--- src/rtl/uart_rx_fifo_if.sv ---
// Receive-side handshake between the UART receiver FIFO and its consumer.
// The FIFO side uses the master modport; the consumer uses slave.
interface uart_rx_fifo_if #(
  parameter int FIFO_DEPTH = 16
);
  localparam int LW = $clog2(FIFO_DEPTH) + 1;

  logic          rx_ready_i;
  logic          rx_valid_o;
  logic [7:0]    rx_data_o;
  logic          rx_ferr_o;
  logic          rx_perr_o;
  logic [LW-1:0] level_o;

  modport master (
    input  rx_ready_i,
    output rx_valid_o, rx_data_o, rx_ferr_o, rx_perr_o, level_o
  );

  modport slave (
    output rx_ready_i,
    input  rx_valid_o, rx_data_o, rx_ferr_o, rx_perr_o, level_o
  );
endinterface

--- src/rtl/uart_rx_fifo.sv ---
// UART receiver (configurable bit time, width, parity, stop bits) feeding a
// show-ahead FIFO whose entries carry framing and parity error flags.
module uart_rx_fifo #(
  parameter int CLKS_PER_BIT = 16,
  parameter int DATA_BITS    = 8,
  parameter int PARITY       = 0,
  parameter int STOP_BITS    = 1,
  parameter int FIFO_DEPTH   = 16
) (
  input  logic             wb_clk_i,
  input  logic             wb_rst_i,
  input  logic             rx_i,
  input  logic             clr_i,
  output logic             overrun_o,
  uart_rx_fifo_if.master   rx_if
);
  localparam int AW = $clog2(FIFO_DEPTH);
  localparam int EW = DATA_BITS + 2;
  localparam int CW = $clog2(CLKS_PER_BIT);
  localparam logic [CW-1:0] HALF_CNT = CW'(CLKS_PER_BIT / 2 - 1);
  localparam logic [CW-1:0] FULL_CNT = CW'(CLKS_PER_BIT - 1);

  typedef enum logic [2:0] {
    S_IDLE, S_START, S_DATA, S_PARITY, S_STOP, S_PUSH, S_BREAK
  } state_t;

  state_t                state_q, state_d;
  logic                  sync1_q, sync2_q;
  logic [CW-1:0]         cnt_q, cnt_d;
  logic [2:0]            bit_q, bit_d;
  logic [DATA_BITS-1:0]  shift_q, shift_d;
  logic                  perr_q, perr_d;
  logic                  ferr_q, ferr_d;
  logic [AW:0]           wr_ptr_q, wr_ptr_d;
  logic [AW:0]           rd_ptr_q, rd_ptr_d;
  logic                  overrun_q, overrun_d;
  logic [EW-1:0]         mem_q [FIFO_DEPTH];

  logic                  rxs;
  logic                  sample;
  logic                  push_en, pop_en, wr_en, full, empty;
  logic [EW-1:0]         head;

  assign rxs    = sync2_q;
  assign sample = (cnt_q == '0);

  // State register and all datapath flops
  always_ff @(posedge wb_clk_i) begin
    if (wb_rst_i) begin
      state_q   <= S_IDLE;
      sync1_q   <= 1'b1;
      sync2_q   <= 1'b1;
      cnt_q     <= '0;
      bit_q     <= '0;
      shift_q   <= '0;
      perr_q    <= 1'b0;
      ferr_q    <= 1'b0;
      wr_ptr_q  <= '0;
      rd_ptr_q  <= '0;
      overrun_q <= 1'b0;
    end else begin
      state_q   <= state_d;
      sync1_q   <= rx_i;
      sync2_q   <= sync1_q;
      cnt_q     <= cnt_d;
      bit_q     <= bit_d;
      shift_q   <= shift_d;
      perr_q    <= perr_d;
      ferr_q    <= ferr_d;
      wr_ptr_q  <= wr_ptr_d;
      rd_ptr_q  <= rd_ptr_d;
      overrun_q <= overrun_d;
    end
  end

  always_ff @(posedge wb_clk_i) begin
    if (wr_en) begin
      mem_q[wr_ptr_q[AW-1:0]] <= {ferr_q, perr_q, shift_q};
    end
  end

  // Next-state and frame assembly
  always_comb begin
    state_d = state_q;
    cnt_d   = cnt_q;
    bit_d   = bit_q;
    shift_d = shift_q;
    perr_d  = perr_q;
    ferr_d  = ferr_q;
    case (state_q)
      S_IDLE: begin
        if (!rxs) begin
          state_d = S_START;
          cnt_d   = HALF_CNT;
        end
      end
      S_START: begin
        if (!sample) begin
          cnt_d = cnt_q - CW'(1);
        end else if (rxs) begin
          state_d = S_IDLE;
        end else begin
          state_d = S_DATA;
          cnt_d   = FULL_CNT;
          bit_d   = 3'(DATA_BITS - 1);
          perr_d  = 1'b0;
          ferr_d  = 1'b0;
        end
      end
      S_DATA: begin
        if (!sample) begin
          cnt_d = cnt_q - CW'(1);
        end else begin
          shift_d = {rxs, shift_q[DATA_BITS-1:1]};
          cnt_d   = FULL_CNT;
          if (bit_q != 3'd0) begin
            bit_d = bit_q - 3'd1;
          end else if (PARITY != 0) begin
            state_d = S_PARITY;
          end else begin
            state_d = S_STOP;
            bit_d   = 3'(STOP_BITS - 1);
          end
        end
      end
      S_PARITY: begin
        if (!sample) begin
          cnt_d = cnt_q - CW'(1);
        end else begin
          // Odd parity flags an even total of ones, even parity an odd total
          perr_d  = (PARITY == 1) ? ~(^shift_q ^ rxs) : (^shift_q ^ rxs);
          state_d = S_STOP;
          cnt_d   = FULL_CNT;
          bit_d   = 3'(STOP_BITS - 1);
        end
      end
      S_STOP: begin
        if (!sample) begin
          cnt_d = cnt_q - CW'(1);
        end else begin
          if (!rxs) ferr_d = 1'b1;
          cnt_d = FULL_CNT;
          if (bit_q != 3'd0) begin
            bit_d = bit_q - 3'd1;
          end else begin
            state_d = S_PUSH;
          end
        end
      end
      S_PUSH: begin
        // A clean frame lets the next start bit be caught in this same cycle
        if (ferr_q) begin
          state_d = S_BREAK;
        end else if (!rxs) begin
          state_d = S_START;
          cnt_d   = HALF_CNT;
        end else begin
          state_d = S_IDLE;
        end
      end
      S_BREAK: begin
        if (rxs) state_d = S_IDLE;
      end
      default: state_d = S_IDLE;
    endcase
  end

  // Outputs: FIFO control, overrun flag and show-ahead head entry
  always_comb begin
    push_en   = (state_q == S_PUSH);
    empty     = (wr_ptr_q == rd_ptr_q);
    full      = (wr_ptr_q[AW] != rd_ptr_q[AW]) &&
                (wr_ptr_q[AW-1:0] == rd_ptr_q[AW-1:0]);
    pop_en    = !empty && rx_if.rx_ready_i;
    wr_en     = push_en && (!full || pop_en);
    wr_ptr_d  = wr_en  ? wr_ptr_q + 1'b1 : wr_ptr_q;
    rd_ptr_d  = pop_en ? rd_ptr_q + 1'b1 : rd_ptr_q;
    overrun_d = overrun_q;
    if (clr_i) overrun_d = 1'b0;
    if (push_en && full && !pop_en) overrun_d = 1'b1;

    head                = mem_q[rd_ptr_q[AW-1:0]];
    rx_if.rx_valid_o    = !empty;
    rx_if.rx_data_o     = '0;
    rx_if.rx_ferr_o     = 1'b0;
    rx_if.rx_perr_o     = 1'b0;
    if (!empty) begin
      rx_if.rx_data_o[DATA_BITS-1:0] = head[DATA_BITS-1:0];
      rx_if.rx_ferr_o                = head[EW-1];
      rx_if.rx_perr_o                = head[EW-2];
    end
    rx_if.level_o = wr_ptr_q - rd_ptr_q;
    overrun_o     = overrun_q;
  end
endmodule

--- src/flat_wrapper.sv ---
// flat-port wrapper written by rule: the top's interface ports become plain ports
module uart_rx_fifo_flat 
#(
  parameter int CLKS_PER_BIT = 16,
  parameter int DATA_BITS    = 8,
  parameter int PARITY       = 0,
  parameter int STOP_BITS    = 1,
  parameter int FIFO_DEPTH   = 16
)
  (wb_clk_i, wb_rst_i, rx_i, clr_i, overrun_o, rx_if_rx_ready_i, rx_if_rx_valid_o, rx_if_rx_data_o, rx_if_rx_ferr_o, rx_if_rx_perr_o, rx_if_level_o);
  uart_rx_fifo_if #(.FIFO_DEPTH(FIFO_DEPTH)) rx_if_i ();
  input  logic wb_clk_i;
  input  logic wb_rst_i;
  input  logic rx_i;
  input  logic clr_i;
  output logic overrun_o;
  input wire logic [$bits(rx_if_i.rx_ready_i)-1:0] rx_if_rx_ready_i;
  output wire logic [$bits(rx_if_i.rx_valid_o)-1:0] rx_if_rx_valid_o;
  output wire logic [$bits(rx_if_i.rx_data_o)-1:0] rx_if_rx_data_o;
  output wire logic [$bits(rx_if_i.rx_ferr_o)-1:0] rx_if_rx_ferr_o;
  output wire logic [$bits(rx_if_i.rx_perr_o)-1:0] rx_if_rx_perr_o;
  output wire logic [$bits(rx_if_i.level_o)-1:0] rx_if_level_o;
  assign rx_if_i.rx_ready_i = rx_if_rx_ready_i;
  assign rx_if_rx_valid_o = rx_if_i.rx_valid_o;
  assign rx_if_rx_data_o = rx_if_i.rx_data_o;
  assign rx_if_rx_ferr_o = rx_if_i.rx_ferr_o;
  assign rx_if_rx_perr_o = rx_if_i.rx_perr_o;
  assign rx_if_level_o = rx_if_i.level_o;
  uart_rx_fifo #(.CLKS_PER_BIT(CLKS_PER_BIT), .DATA_BITS(DATA_BITS), .PARITY(PARITY), .STOP_BITS(STOP_BITS), .FIFO_DEPTH(FIFO_DEPTH)) u_core (.wb_clk_i(wb_clk_i), .wb_rst_i(wb_rst_i), .rx_i(rx_i), .clr_i(clr_i), .overrun_o(overrun_o), .rx_if(rx_if_i));
endmodule
--- config.mk ---
export PLATFORM = ihp-sg13g2
export DESIGN_NAME = uart_rx_fifo_flat
export DESIGN_NICKNAME = d
export VERILOG_FILES = /design/src/rtl/uart_rx_fifo_if.sv /design/src/rtl/uart_rx_fifo.sv /design/src/flat_wrapper.sv
export SDC_FILE = /design/constraint.sdc
export NUM_CORES = 1
export LEC_CHECK = 0
export ABC_CLOCK_PERIOD_IN_PS = 1700
export BUFFER_PORTS_ARGS = -buffer_cell sg13g2_buf_2
export CORE_MARGIN = 25
export CORE_UTILIZATION = 40
export CTS_BUF_LIST = sg13g2_buf_16
export CTS_CLUSTER_DIAMETER = 60
export CTS_CLUSTER_SIZE = 7
export DETAILED_ROUTE_END_ITERATION = 7
export PLACE_DENSITY = 0.66
export SYNTH_ARGS = -nofsm -noshare
export SYNTH_HDL_FRONTEND = slang
export SYNTH_SLANG_ARGS = --single-unit
--- constraint.sdc ---
create_clock -name wb_clk_i -period 1.7 [get_ports wb_clk_i]
set_clock_uncertainty 0.1 [all_clocks]
set_input_delay 0.085 -clock wb_clk_i [delete_from_list [all_inputs] [get_ports wb_clk_i]]
set_output_delay 0.085 -clock wb_clk_i [all_outputs]
set_load 0.01 [all_outputs]
==> results of run 1 <==
[cell type report]
class	count	area (um^2)	share of cell area [%]
clock buffers	49	2220	10.2
clock inverters	5	27.2	0.125
inverters	14	81.6	0.375
multi-input cells	433	7090	32.6
flip-flops and latches	197	9660	44.3
tie cells	197	1430	6.56
repair buffers	129	1270	5.85
[registers in the layout (all words and copies together), names as in the netlist, named ones only]
signal,count
u_core.perr_q,1
u_core.ferr_q,1
u_core.cnt_q,4
u_core.sync1_q,1
u_core.mem_q,160
u_core.rxs,1
u_core.wr_ptr_q,5
u_core.bit_q,3
u_core.rd_ptr_q,5
u_core.state_q,3
u_core.overrun_o,1
u_core.shift_q,8
[worst max-delay path by stage]
stage / endpoint / slack, ps / cells past startpoint / start
2_1_floorplan: u_core.mem_q[13][0] / 330 / 9 / u_core.wr_ptr_q[1]
3_3_place_gp: rx_if_rx_data_o[7] / 150 / 6 / flop
3_5_place_dp: u_core.mem_q[3][7] / 110 / 6 / u_core.state_q[0]
4_1_cts: rx_if_rx_data_o[4] / 10 / 8 / u_core.rd_ptr_q[2]
5_1_grt: rx_if_rx_data_o[5] / -20 / 8 / u_core.wr_ptr_q[0]
6_report: rx_if_rx_data_o[1] / 100 / 6 / flop
[worst reg2reg max path: stages, from the launching register on]
cell	delay [ps]
dfrbpq_1	200
xnor2_1	120
and4_1	210
buf_1	90
a21oi_2	100
buf_1	150
nand3_1	90
buf_2	200
mux2_1	200
[kinds of logic after synthesis]
logic type                count (synthesis)  synth area share [%]
other                                     1                0.0404
DFF                                     197                  53.7
muxes                                   217                  27.3
AOI/OAI and AO/OA                        61                  3.42
xor gates and xnor gates                 21                  1.70
buffers and inverters                    92                  6.89
and+or+nand+nor                         134                  6.91
[cells in the final DEF, fill, tap and decap left out, drive strengths merged]
cell type,Yosys,final
or3,2,2
nand2,19,19
a22oi,3,3
nand2b,16,16
or4,1,1
nor2,20,20
buf,73,174
or2,6,6
a21oi,30,30
xnor2,21,21
nand3b,4,4
nor3,7,7
and4,1,1
nor2b,12,12
nor4,4,4
and2,13,13
mux2,168,168
a221oi,5,5
a21o,5,5
dlygate4sd3,0,4
nand3,19,19
and3,4,4
mux4,49,49
nand4,6,6
o21ai,18,18
tiehi,1,197
inv,14,19
dfrbpq,197,197
[timing repair]
item                                   4_1_cts  5_1_grt
endpoints found under the hold margin        9        0
pin swaps                                    1        4
resized for setup                            8       11
hold buffers                                 4        0
cloned                                       0        0
setup endpoints to repair                   11       13
setup buffers                                1        7
[power by group through the flow]
stage          Sequential, W  Clock [W]  Combinational (W)
2_1_floorplan        0.00639          0           0.000305
3_3_place_gp         0.00641          0           0.000320
3_5_place_dp         0.00641          0           0.000325
4_1_cts              0.00636    0.00590           0.000332
5_1_grt              0.00637    0.00611           0.000384
6_report             0.00637    0.00587           0.000341
[metrics by stage]
step	TNS (ps)	instance area (um^2)
after detailed placement	0	19400
after global placement	0	19400
after CTS	0	21700
final	0	21800
after global routing	-55.5	21800
after floorplan	0	19400
[per-layer routing]
layer   GRT usage (%)  wire (um)
Metal5              0          0
Metal2           15.2      17300
Metal4              0        367
Metal3           9.70      13700
==> run metrics, run 1 <==
tap cells=0; Starting Density=approximately two fifths; vias=5973; buffer and inverter count on the worst path=3; pwr/cell area=around 580 nW/um^2; Worst Path Max Fanout=8; antenna cells=0; Worst R2R Setup Slack=120 ps; die area=just under 70000 um^2; Clock Path Buffers=3; clock-pin slew on the worst setup and hold paths=approximately 20 ps; final core occ=about half; Slowest-stage cell, CP=dfrbpq_2; worst path cell trace=buf_8, buf_8, mux4_1, mux4_1, and2_1, buf_2; gr usage total=6.09%; CP delay by family, top=multiplexers; syn_area_per_cell=between 20 and 25 um^2; Tot Pwr=0.0126 W; Max Clk Rate=around 630 MHz; status=finished with violations; buffers added on ports=21; drt drc=0; Max-Cap Viols=0; share of cells above drive strength 1=a little under an eighth; largest cells by area after synthesis=dfrbpq_1 (54%), mux2_1 (17%), mux4_1 (10%); initial antenna violation count=0; final wirelength=~31 mm; Via density=slightly below 6; GRT overflow=0; WHS=a little under 200 ps; ANT nets after route=0; WP data arrival=~1400 ps; largest net degree at the start of global routing=17; Clock Sinks=just under 200; startpoint types=flop; WS Path Type=flop to output pin; first-pass GRT wire length=47.6 mm; placed insts=about 960; final setup fails=0; final RePlAce weighted congestion=between 0.4 and 0.5; H-tree levels=5; Hold Crit Depth=1; Seq/Total Area, Yosys=53.7%; worst-case reg-to-reg path depth=8; dpl ws=114 ps; Hold Vio Cnt, Final=0; Die Y=262 um; worst-margin pin slew=around 340 ps; Synth top cells by count=dfrbpq_1 (197), mux2_1 (168), mux4_1 (49); TritonCTS clock tree=built; hold endpoint=u_core.rxs; HP Class=flop to flop; Cell variety after synth=38; Synth Cell Area=approximately 18000 um^2; top cell type by total area after synthesis=dfrbpq_1; core box area=between 40000 and 50000 um^2; worst endpoint required time=~1500 ps; Sw Share=about 15%; Reg power frac=between 50% and 60%; CTS Buf Count=49; Int Power=between 0.01 and 0.015 W; beginning of the worst hold path=u_core.sync1_q; clock root buffer=buf_16; Final WS setup=between 100 and 150 ps; yosys warns=1; RSZ-0062 raised after global routing=yes; Chip Width=roughly 260 um; top-count cell post-synth=dfrbpq_1; failing checks=max-fanout violations; vias in the first global route=6566; Clk pwr share=between 40% and 50%; Seq cells post-synth=slightly below 200; max incr delay on CP=roughly 260 ps; fillers=2361; Synth top area share=53.7%; Starting DRT DRC Count=221; part of the power in combinational logic=under 10%; Pleak=1540 nW; max-fanout violation count=1; Final Cycle Share=a little over nine tenths; Skew-Pair Late Insertion Delay=290 ps; layout net count=between 1000 and 1500; Worst VDD drop=between 20 and 25 mV; Synth Flop Type=dfrbpq_1; Pins Over Slew Limit=0; HPWL after DPL=between 20 and 25 mm; fin cells=1024; DR pass1 iterations=4; Area Growth Syn to Fin=21.2%; RR Endpoint=u_core.mem_q[10][8]; max_slew headroom=86.5%; row count=55; Critical Path Sink Type=output pin; Synth Instances=about 720; Switch Pwr=~0.0019 W; Routed WL per cell=30.6 um; io pins=22; post-layout min period=around 1600 ps; FF-to-FF Start=u_core.wr_ptr_q[0]
Note: power is estimated with default switching activity, not from simulation.
==> run 2, diff against run 1 <==
--- a/config.mk
+++ b/config.mk
@@ -7,5 +7,3 @@
 export LEC_CHECK = 0
-export ABC_CLOCK_PERIOD_IN_PS = 1700
 export BUFFER_PORTS_ARGS = -buffer_cell sg13g2_buf_2
-export CORE_MARGIN = 25
 export CORE_UTILIZATION = 40
==> constraint.sdc (replaced) <==
create_clock -name wb_clk_i -period 1.7 [get_ports wb_clk_i]
set_clock_uncertainty 0.1 [all_clocks]
set_input_delay 0.255 -clock wb_clk_i [delete_from_list [all_inputs] [get_ports wb_clk_i]]
set_output_delay 0.255 -clock wb_clk_i [all_outputs]
set_load 0.01 [all_outputs]
==> run 2 against run 1 <==
Effect of this change:
- the run still ends with max-fanout violations unresolved
- sequential share of layout area fell by 0.14 points
- first-iteration DRC count increased by 28%
- clock-buffer cell count is the same
- global-route usage rose by 0.61 points
- critical path depth unchanged
- non-clock buffer count decreased by 2
- setup slack worse by 60 ps
- largest power group unchanged
==> run metrics, run 2 (same netlist as run 1, synthesis figures left out) <==
status=finished with violations (unchanged); failing checks=max-fanout violations (unchanged); buffers added on ports=21 (unchanged); vias=6020 (was 5973); Worst Path Max Fanout=8 (unchanged); clock-pin slew on the worst setup and hold paths=20 ps (about the same); post-layout min period=1660 ps (was 1600 ps); # hold bufs at CTS=0 (was 4); fillers=2361 (unchanged); worst endpoint required time=1340 ps (was 1510 ps); Pins Over Slew Limit=0 (unchanged); first-pass GRT wire length=46.7 mm (was 47.6 mm); max_slew headroom=88.8% (was 86.5%); Switch Pwr=0.00194 W (was 0.00193 W); CTS Buf Count=49 (unchanged); HPWL after DPL=21.6 mm (was 22.9 mm); most frequent cells in the layout=tiehi (197), dfrbpq_1 (194), mux2_1 (168) (was tiehi (197), dfrbpq_1 (192), mux2_1 (168)); GRT overflow=0 (unchanged); DP Area=19200 um^2 (was 19400 um^2); Skew-Pair Late Insertion Delay=290 ps (about the same); Via density=5.89 (was 5.83); cell area after layout=21800 um^2 (about the same); share of cells above drive strength 1=13.4% (was 11.7%); Max-Cap Viols=0 (unchanged); initial antenna violation count=0 (unchanged); max-fanout violation count=1 (unchanged); setup TNS=0 ps (unchanged); final core occ=49.6% (about the same); io pins=22 (unchanged); Clock Sinks=197 (unchanged); Starting Density=40.8% (was 40.9%); TritonCTS clock tree=built (unchanged); Clk pwr share=46.8% (was 46.7%); worst-margin pin slew=282 ps (was 337 ps); Critical Path Sink Type=output pin (unchanged); tap cells=0 (unchanged); final RePlAce weighted congestion=0.462 (was 0.471); pwr/cell area=576 nW/um^2 (was 577 nW/um^2); part of the power in combinational logic=2.6% (was 2.7%); most common cell after layout, fill and taps aside=tiehi (unchanged); core box area=44000 um^2 (was 43900 um^2); clock root buffer=buf_16 (unchanged); H-tree levels=5 (unchanged); die area=61000 um^2 (was 68600 um^2); ANT nets after route=0 (unchanged); fin cells=1022 (was 1024); Sw Share=15.4% (about the same); WP data arrival=1300 ps (was 1410 ps); Starting DRT DRC Count=283 (was 221); placed insts=958 (unchanged); Worst VDD drop=6.17 mV (was 20.6 mV); row count=55 (unchanged); Routed WL per cell=29.7 um (was 30.6 um); HP Class=input port to flop (was flop to flop); final wirelength=30.4 mm (was 31.3 mm); final setup fails=0 (unchanged); antenna cells=0 (unchanged); worst-case reg-to-reg path depth=8 (unchanged); Pleak=1550 nW (was 1540 nW); largest net degree at the start of global routing=17 (unchanged); drt drc=0 (unchanged); Int Power=0.0106 W (about the same); DR pass1 iterations=4 (unchanged); register area=9660 um^2 (about the same); gr usage total=6.70% (was 6.09%); max reg flops=160 (unchanged); WS Path Type=flop to output pin (unchanged); startpoint types=flop (unchanged); Chip Width=247 um (was 262 um); RSZ-0062 raised after global routing=yes (unchanged); vias in the first global route=6569 (was 6566); Clock Path Buffers=3 (unchanged); multi-input logic area=7090 um^2 (about the same); Tot Pwr=0.0126 W (about the same); Hold Crit Depth=2 (was 1); Area Growth Syn to Fin=21.6% (was 21.2%); Die Y=247 um (was 262 um); Final Cycle Share=97.4% (was 93.8%); Reg power frac=50.6% (about the same); Hold Vio Cnt, Final=0 (unchanged); Max Clk Rate=604 MHz (was 627 MHz); layout net count=1024 (was 1026)
==> run 2: what timing repair did <==
item	in CTS	in global routing
resized for setup	38	13
setup endpoints to repair	13	13
pin swaps	2	6
setup buffers	1	9
==> run 2: power by group through the flow <==
stage                     Clock, W  Combinational [W]  Sequential (W)
after floorplan                  0           0.000305         0.00639
final                      0.00588           0.000330         0.00637
after CTS                  0.00592           0.000320         0.00636
after global routing       0.00611           0.000372         0.00637
after global placement           0           0.000314         0.00641
after detailed placement         0           0.000317         0.00641
==> run 2: metal layers <==
layer / track usage (%) / routed length [um] / vias up
Metal1: - / - / 3198
Metal2: 16.1 / 15700 / 2752
Metal3: 11.2 / 13900 / 70
Metal4: 0 / 744 / 0
Metal5: 0 / 0 / -
==> run 2: cell type report <==
cell class,count,share of cell area (%)
clock buffers,49,10.2
clock inverters,5,0.125
inverters,14,0.374
multi-input cells,433,32.5
flip-flops and latches,197,44.2
tie cells,197,6.54
repair buffers,127,6.14
==> run 2: path summary, 6_finish.rpt <==
kind	start	end	slack (ps)
worst max-delay path	flop	rx_if_rx_data_o[0]	40
worst max register to register	u_core.wr_ptr_q[3]	u_core.mem_q[10][0]	130
worst min-delay path	rx_i	u_core.sync1_q	40
worst min register to register	u_core.sync1_q	u_core.rxs	180
==> run 2: critical path, cell delays in order (launching register included) <==
cell	delay (ps)
dfrbpq_2	210
buf_8	120
buf_8	100
mux4_1	230
mux4_1	200
and2_1	80
buf_2	80
==> run 2: stage by stage <==
step | hold slack, ps | setup WS (ps)
after floorplan | 166 | 224
after global placement | 177 | 144
after detailed placement | 174 | 105
after CTS | 15.6 | -1.83
after global routing | 38.4 | -34.7
final | 39.8 | 44.2
==> run 3, diff against run 2 <==
ABC_AREA = 1   (was not set)
PLACE_DENSITY = not set   (was 0.66)
PLACE_DENSITY_LB_ADDON = 0.15   (was not set)
==> run 3 against run 2 <==
Effect of this change:
- critical endpoint is now rx_if_rx_data_o[1]
- the run still ends with max-fanout violations unresolved
- routed wire length rose by 38%
- die area grew 11%
- sequential share of layout area is 7.5 points lower
- setup slack worse by 44 ps
- synthesized cell count is 85% higher
- combinational power increased to 4.9 times the previous value
- largest cell class unchanged
- non-clock buffer count up 125
- fmax is 2.6% lower
- via count up 57%
- critical path type unchanged
- final cell count is 69% higher
- critical path depth increased by 2
- utilization increased by 2.8 points
- largest power group unchanged
==> run metrics, run 3 <==
status=finished with violations (unchanged); failing checks=max-fanout violations (unchanged); RSZ-0062 raised after global routing=yes (unchanged); TritonCTS clock tree=built (unchanged); vias in the first global route=9501 (was 6569); HPWL after DPL=31.2 mm (was 21.6 mm); Routed WL per cell=24.3 um (was 29.7 um); Sw Share=19.9% (was 15.4%); Skew-Pair Late Insertion Delay=300 ps (was 290 ps); row count=59 (was 55); Worst VDD drop=9.45 mV (was 6.17 mV); final wirelength=41.9 mm (was 30.4 mm); GRT overflow=0 (unchanged); Synth Cell Area=20400 um^2 (was 18000 um^2); die area=67900 um^2 (was 61000 um^2); multi-input logic area=8760 um^2 (was 7090 um^2); share of cells above drive strength 1=29.5% (was 13.4%); setup TNS=0 ps (unchanged); cell mode on critical path=nand2_2; most frequent cells in the layout=nand2_2 (278), nand3_1 (212), tiehi (197) (was tiehi (197), dfrbpq_1 (194), mux2_1 (168)); Reg power frac=47.1% (was 50.6%); Chip Width=261 um (was 247 um); gr usage total=8.13% (was 6.70%); Clock Sinks=197 (unchanged); register area=9660 um^2 (about the same); Worst Path Max Fanout=7 (was 8); syn_area_per_cell=15.2 um^2 (was 24.9 um^2); Clk pwr share=41.5% (was 46.8%); Synth top area share=47.4% (was 53.7%); hold endpoint=u_core.rxs (was u_core.sync1_q); worst-case reg-to-reg path depth=16 (was 8); buffer and inverter count on the worst path=3 (unchanged); WP data arrival=1340 ps (was 1300 ps); HP Class=flop to flop (was input port to flop); largest cells by area after synthesis=dfrbpq_1 (47%), nand2_2 (14%), nand3_1 (9.4%) (was dfrbpq_1 (54%), mux2_1 (17%), mux4_1 (10%)); vias=9422 (was 6020); Starting Density=40.5% (was 40.8%); final RePlAce weighted congestion=0.452 (was 0.462); Synth top cells by count=nand2_2 (262), nand3_1 (212), dfrbpq_1 (197) (was dfrbpq_1 (197), mux2_1 (168), mux4_1 (49)); Worst R2R Setup Slack=10 ps (was 130 ps); Final Cycle Share=100% (was 97.4%); CP delay by family, top=simple AND/OR/NAND/NOR gates (was multiplexers); Starting DRT DRC Count=554 (was 283); Slowest-stage cell, CP=dfrbpq_2 (was mux4_1); H-tree levels=5 (unchanged); pwr/cell area=541 nW/um^2 (was 576 nW/um^2); FF-to-FF Start=u_core.wr_ptr_q[1] (was u_core.wr_ptr_q[3]); Via density=5.47 (was 5.89); first-pass GRT wire length=64.6 mm (was 46.7 mm); Area Growth Syn to Fin=29.4% (was 21.6%); Seq cells post-synth=197 (unchanged); clock root buffer=buf_16 (unchanged); worst endpoint required time=1340 ps (about the same); final setup fails=0 (unchanged); yosys warns=1 (unchanged); buffers added on ports=21 (unchanged); largest net degree at the start of global routing=17 (unchanged); Hold Crit Depth=1 (was 2); Pins Over Slew Limit=0 (unchanged); max-fanout violation count=1 (unchanged); Critical Path Sink Type=output pin (unchanged); Synth Flop Type=dfrbpq_1 (unchanged); post-layout min period=1700 ps (was 1660 ps); Switch Pwr=0.00284 W (was 0.00194 W); RR Endpoint=u_core.mem_q[10][0] (unchanged); DR pass1 iterations=4 (unchanged); worst-margin pin slew=390 ps (was 282 ps); Hold Vio Cnt, Final=0 (unchanged); Max-Cap Viols=0 (unchanged); max reg flops=160 (unchanged); io pins=22 (unchanged); core box area=50200 um^2 (was 44000 um^2); Int Power=0.0114 W (was 0.0106 W); clock-pin slew on the worst setup and hold paths=20 ps (about the same); top-count cell post-synth=nand2_2 (was dfrbpq_1); top cell type by total area after synthesis=dfrbpq_1 (unchanged); Pleak=1680 nW (was 1550 nW); Seq/Total Area, Yosys=47.4% (was 53.7%); fillers=2895 (was 2361); Max Clk Rate=588 MHz (was 604 MHz); WHS=167 ps (was 39.8 ps); ANT nets after route=0 (unchanged); most common cell after layout, fill and taps aside=nand2_2 (was tiehi); part of the power in combinational logic=11.4% (was 2.6%); Die Y=261 um (was 247 um); drt drc=0 (unchanged); initial antenna violation count=0 (unchanged); antenna cells=0 (unchanged); beginning of the worst hold path=u_core.sync1_q (was rx_i); Tot Pwr=0.0142 W (was 0.0126 W); Clock Path Buffers=3 (unchanged); max incr delay on CP=200 ps (was 230 ps); Synth Instances=1336 (was 723); tap cells=0 (unchanged); startpoint types=flop (unchanged); max_slew headroom=84.4% (was 88.8%); CTS Buf Count=49 (unchanged); Cell variety after synth=28 (was 38); layout net count=1726 (was 1024); WS Path Type=flop to output pin (unchanged); worst path cell trace=xnor2_1, buf_1, nand2_2, nor3_2, nand2_2, buf_8, and3_1, buf_2 (was buf_8, buf_8, mux4_1, mux4_1, and2_1, buf_2)
run 3: final cells by class:
type	count	share of cell area, %
clock inverters	5	0.103
clock buffers	49	8.44
repair buffers	252	13.5
flip-flops and latches	197	36.7
tie cells	197	5.43
inverters	121	2.56
multi-input cells	903	33.3
run 3: logic make-up after synthesis:
logic type | count (synthesis) | share of synthesized area [%]
AO/OA/AOI/OAI | 240 | 10.8
buffers and inverters | 235 | 10.3
other | 1 | 0.0357
AND/OR/NAND/NOR | 645 | 30.3
XOR/XNOR | 18 | 1.28
flip-flops | 197 | 47.4
run 3: power groups by stage:
stage / logic (W) / clock network [W] / registers (W)
floorplan: 0.00107 / 0 / 0.00669
global placement: 0.00140 / 0 / 0.00675
detailed placement: 0.00141 / 0 / 0.00675
CTS: 0.00151 / 0.00598 / 0.00671
global route: 0.00183 / 0.00620 / 0.00672
finish: 0.00162 / 0.00591 / 0.00671
run 3: worst max-delay path by stage:
stage                         endpoint                from  depth (start not counted)
finish              rx_if_rx_data_o[1]  u_core.wr_ptr_q[1]                          8
global route        rx_if_rx_data_o[6]                flop                          8
CTS                 rx_if_rx_data_o[5]                flop                          8
detailed placement  rx_if_rx_data_o[3]                flop                          9
global placement    rx_if_rx_data_o[3]                flop                          9
floorplan           u_core.mem_q[6][6]  u_core.wr_ptr_q[1]                         13
run 3: worst reg2reg max path: cells and delay by family, from the launching register on:
kind                      cells  stage delay, ps
xor gates and xnor gates      1             110
and+or+nand+nor               8             540
DFF                           1             200
buffers and inverters         7             630
run 3: routing by layer:
layer	wire length, um	global-route usage, %	up-vias
Metal1	-	-	5060
Metal5	12	0	-
Metal4	707	0	2
Metal3	18200	12.9	135
Metal2	23000	20.4	4225
run 3: through the flow:
stage,util (%),instances,worst slack [ps],instance area [um^2]
detailed placement,44.3,1610,83.7,22200
floorplan,-,1532,354,21800
CTS,50.2,1674,-25.6,25200
global route,52.5,1724,-182,26300
global placement,44.3,1610,95.5,22200
finish,52.5,1724,0.171,26300
run 3: what timing repair did:
item,CTS,global route
pin swaps,48,62
hold endpoints to repair,1,3
setup buffers,9,49
setup endpoints to repair,11,146
hold buffers,1,2
resized for setup,100,99
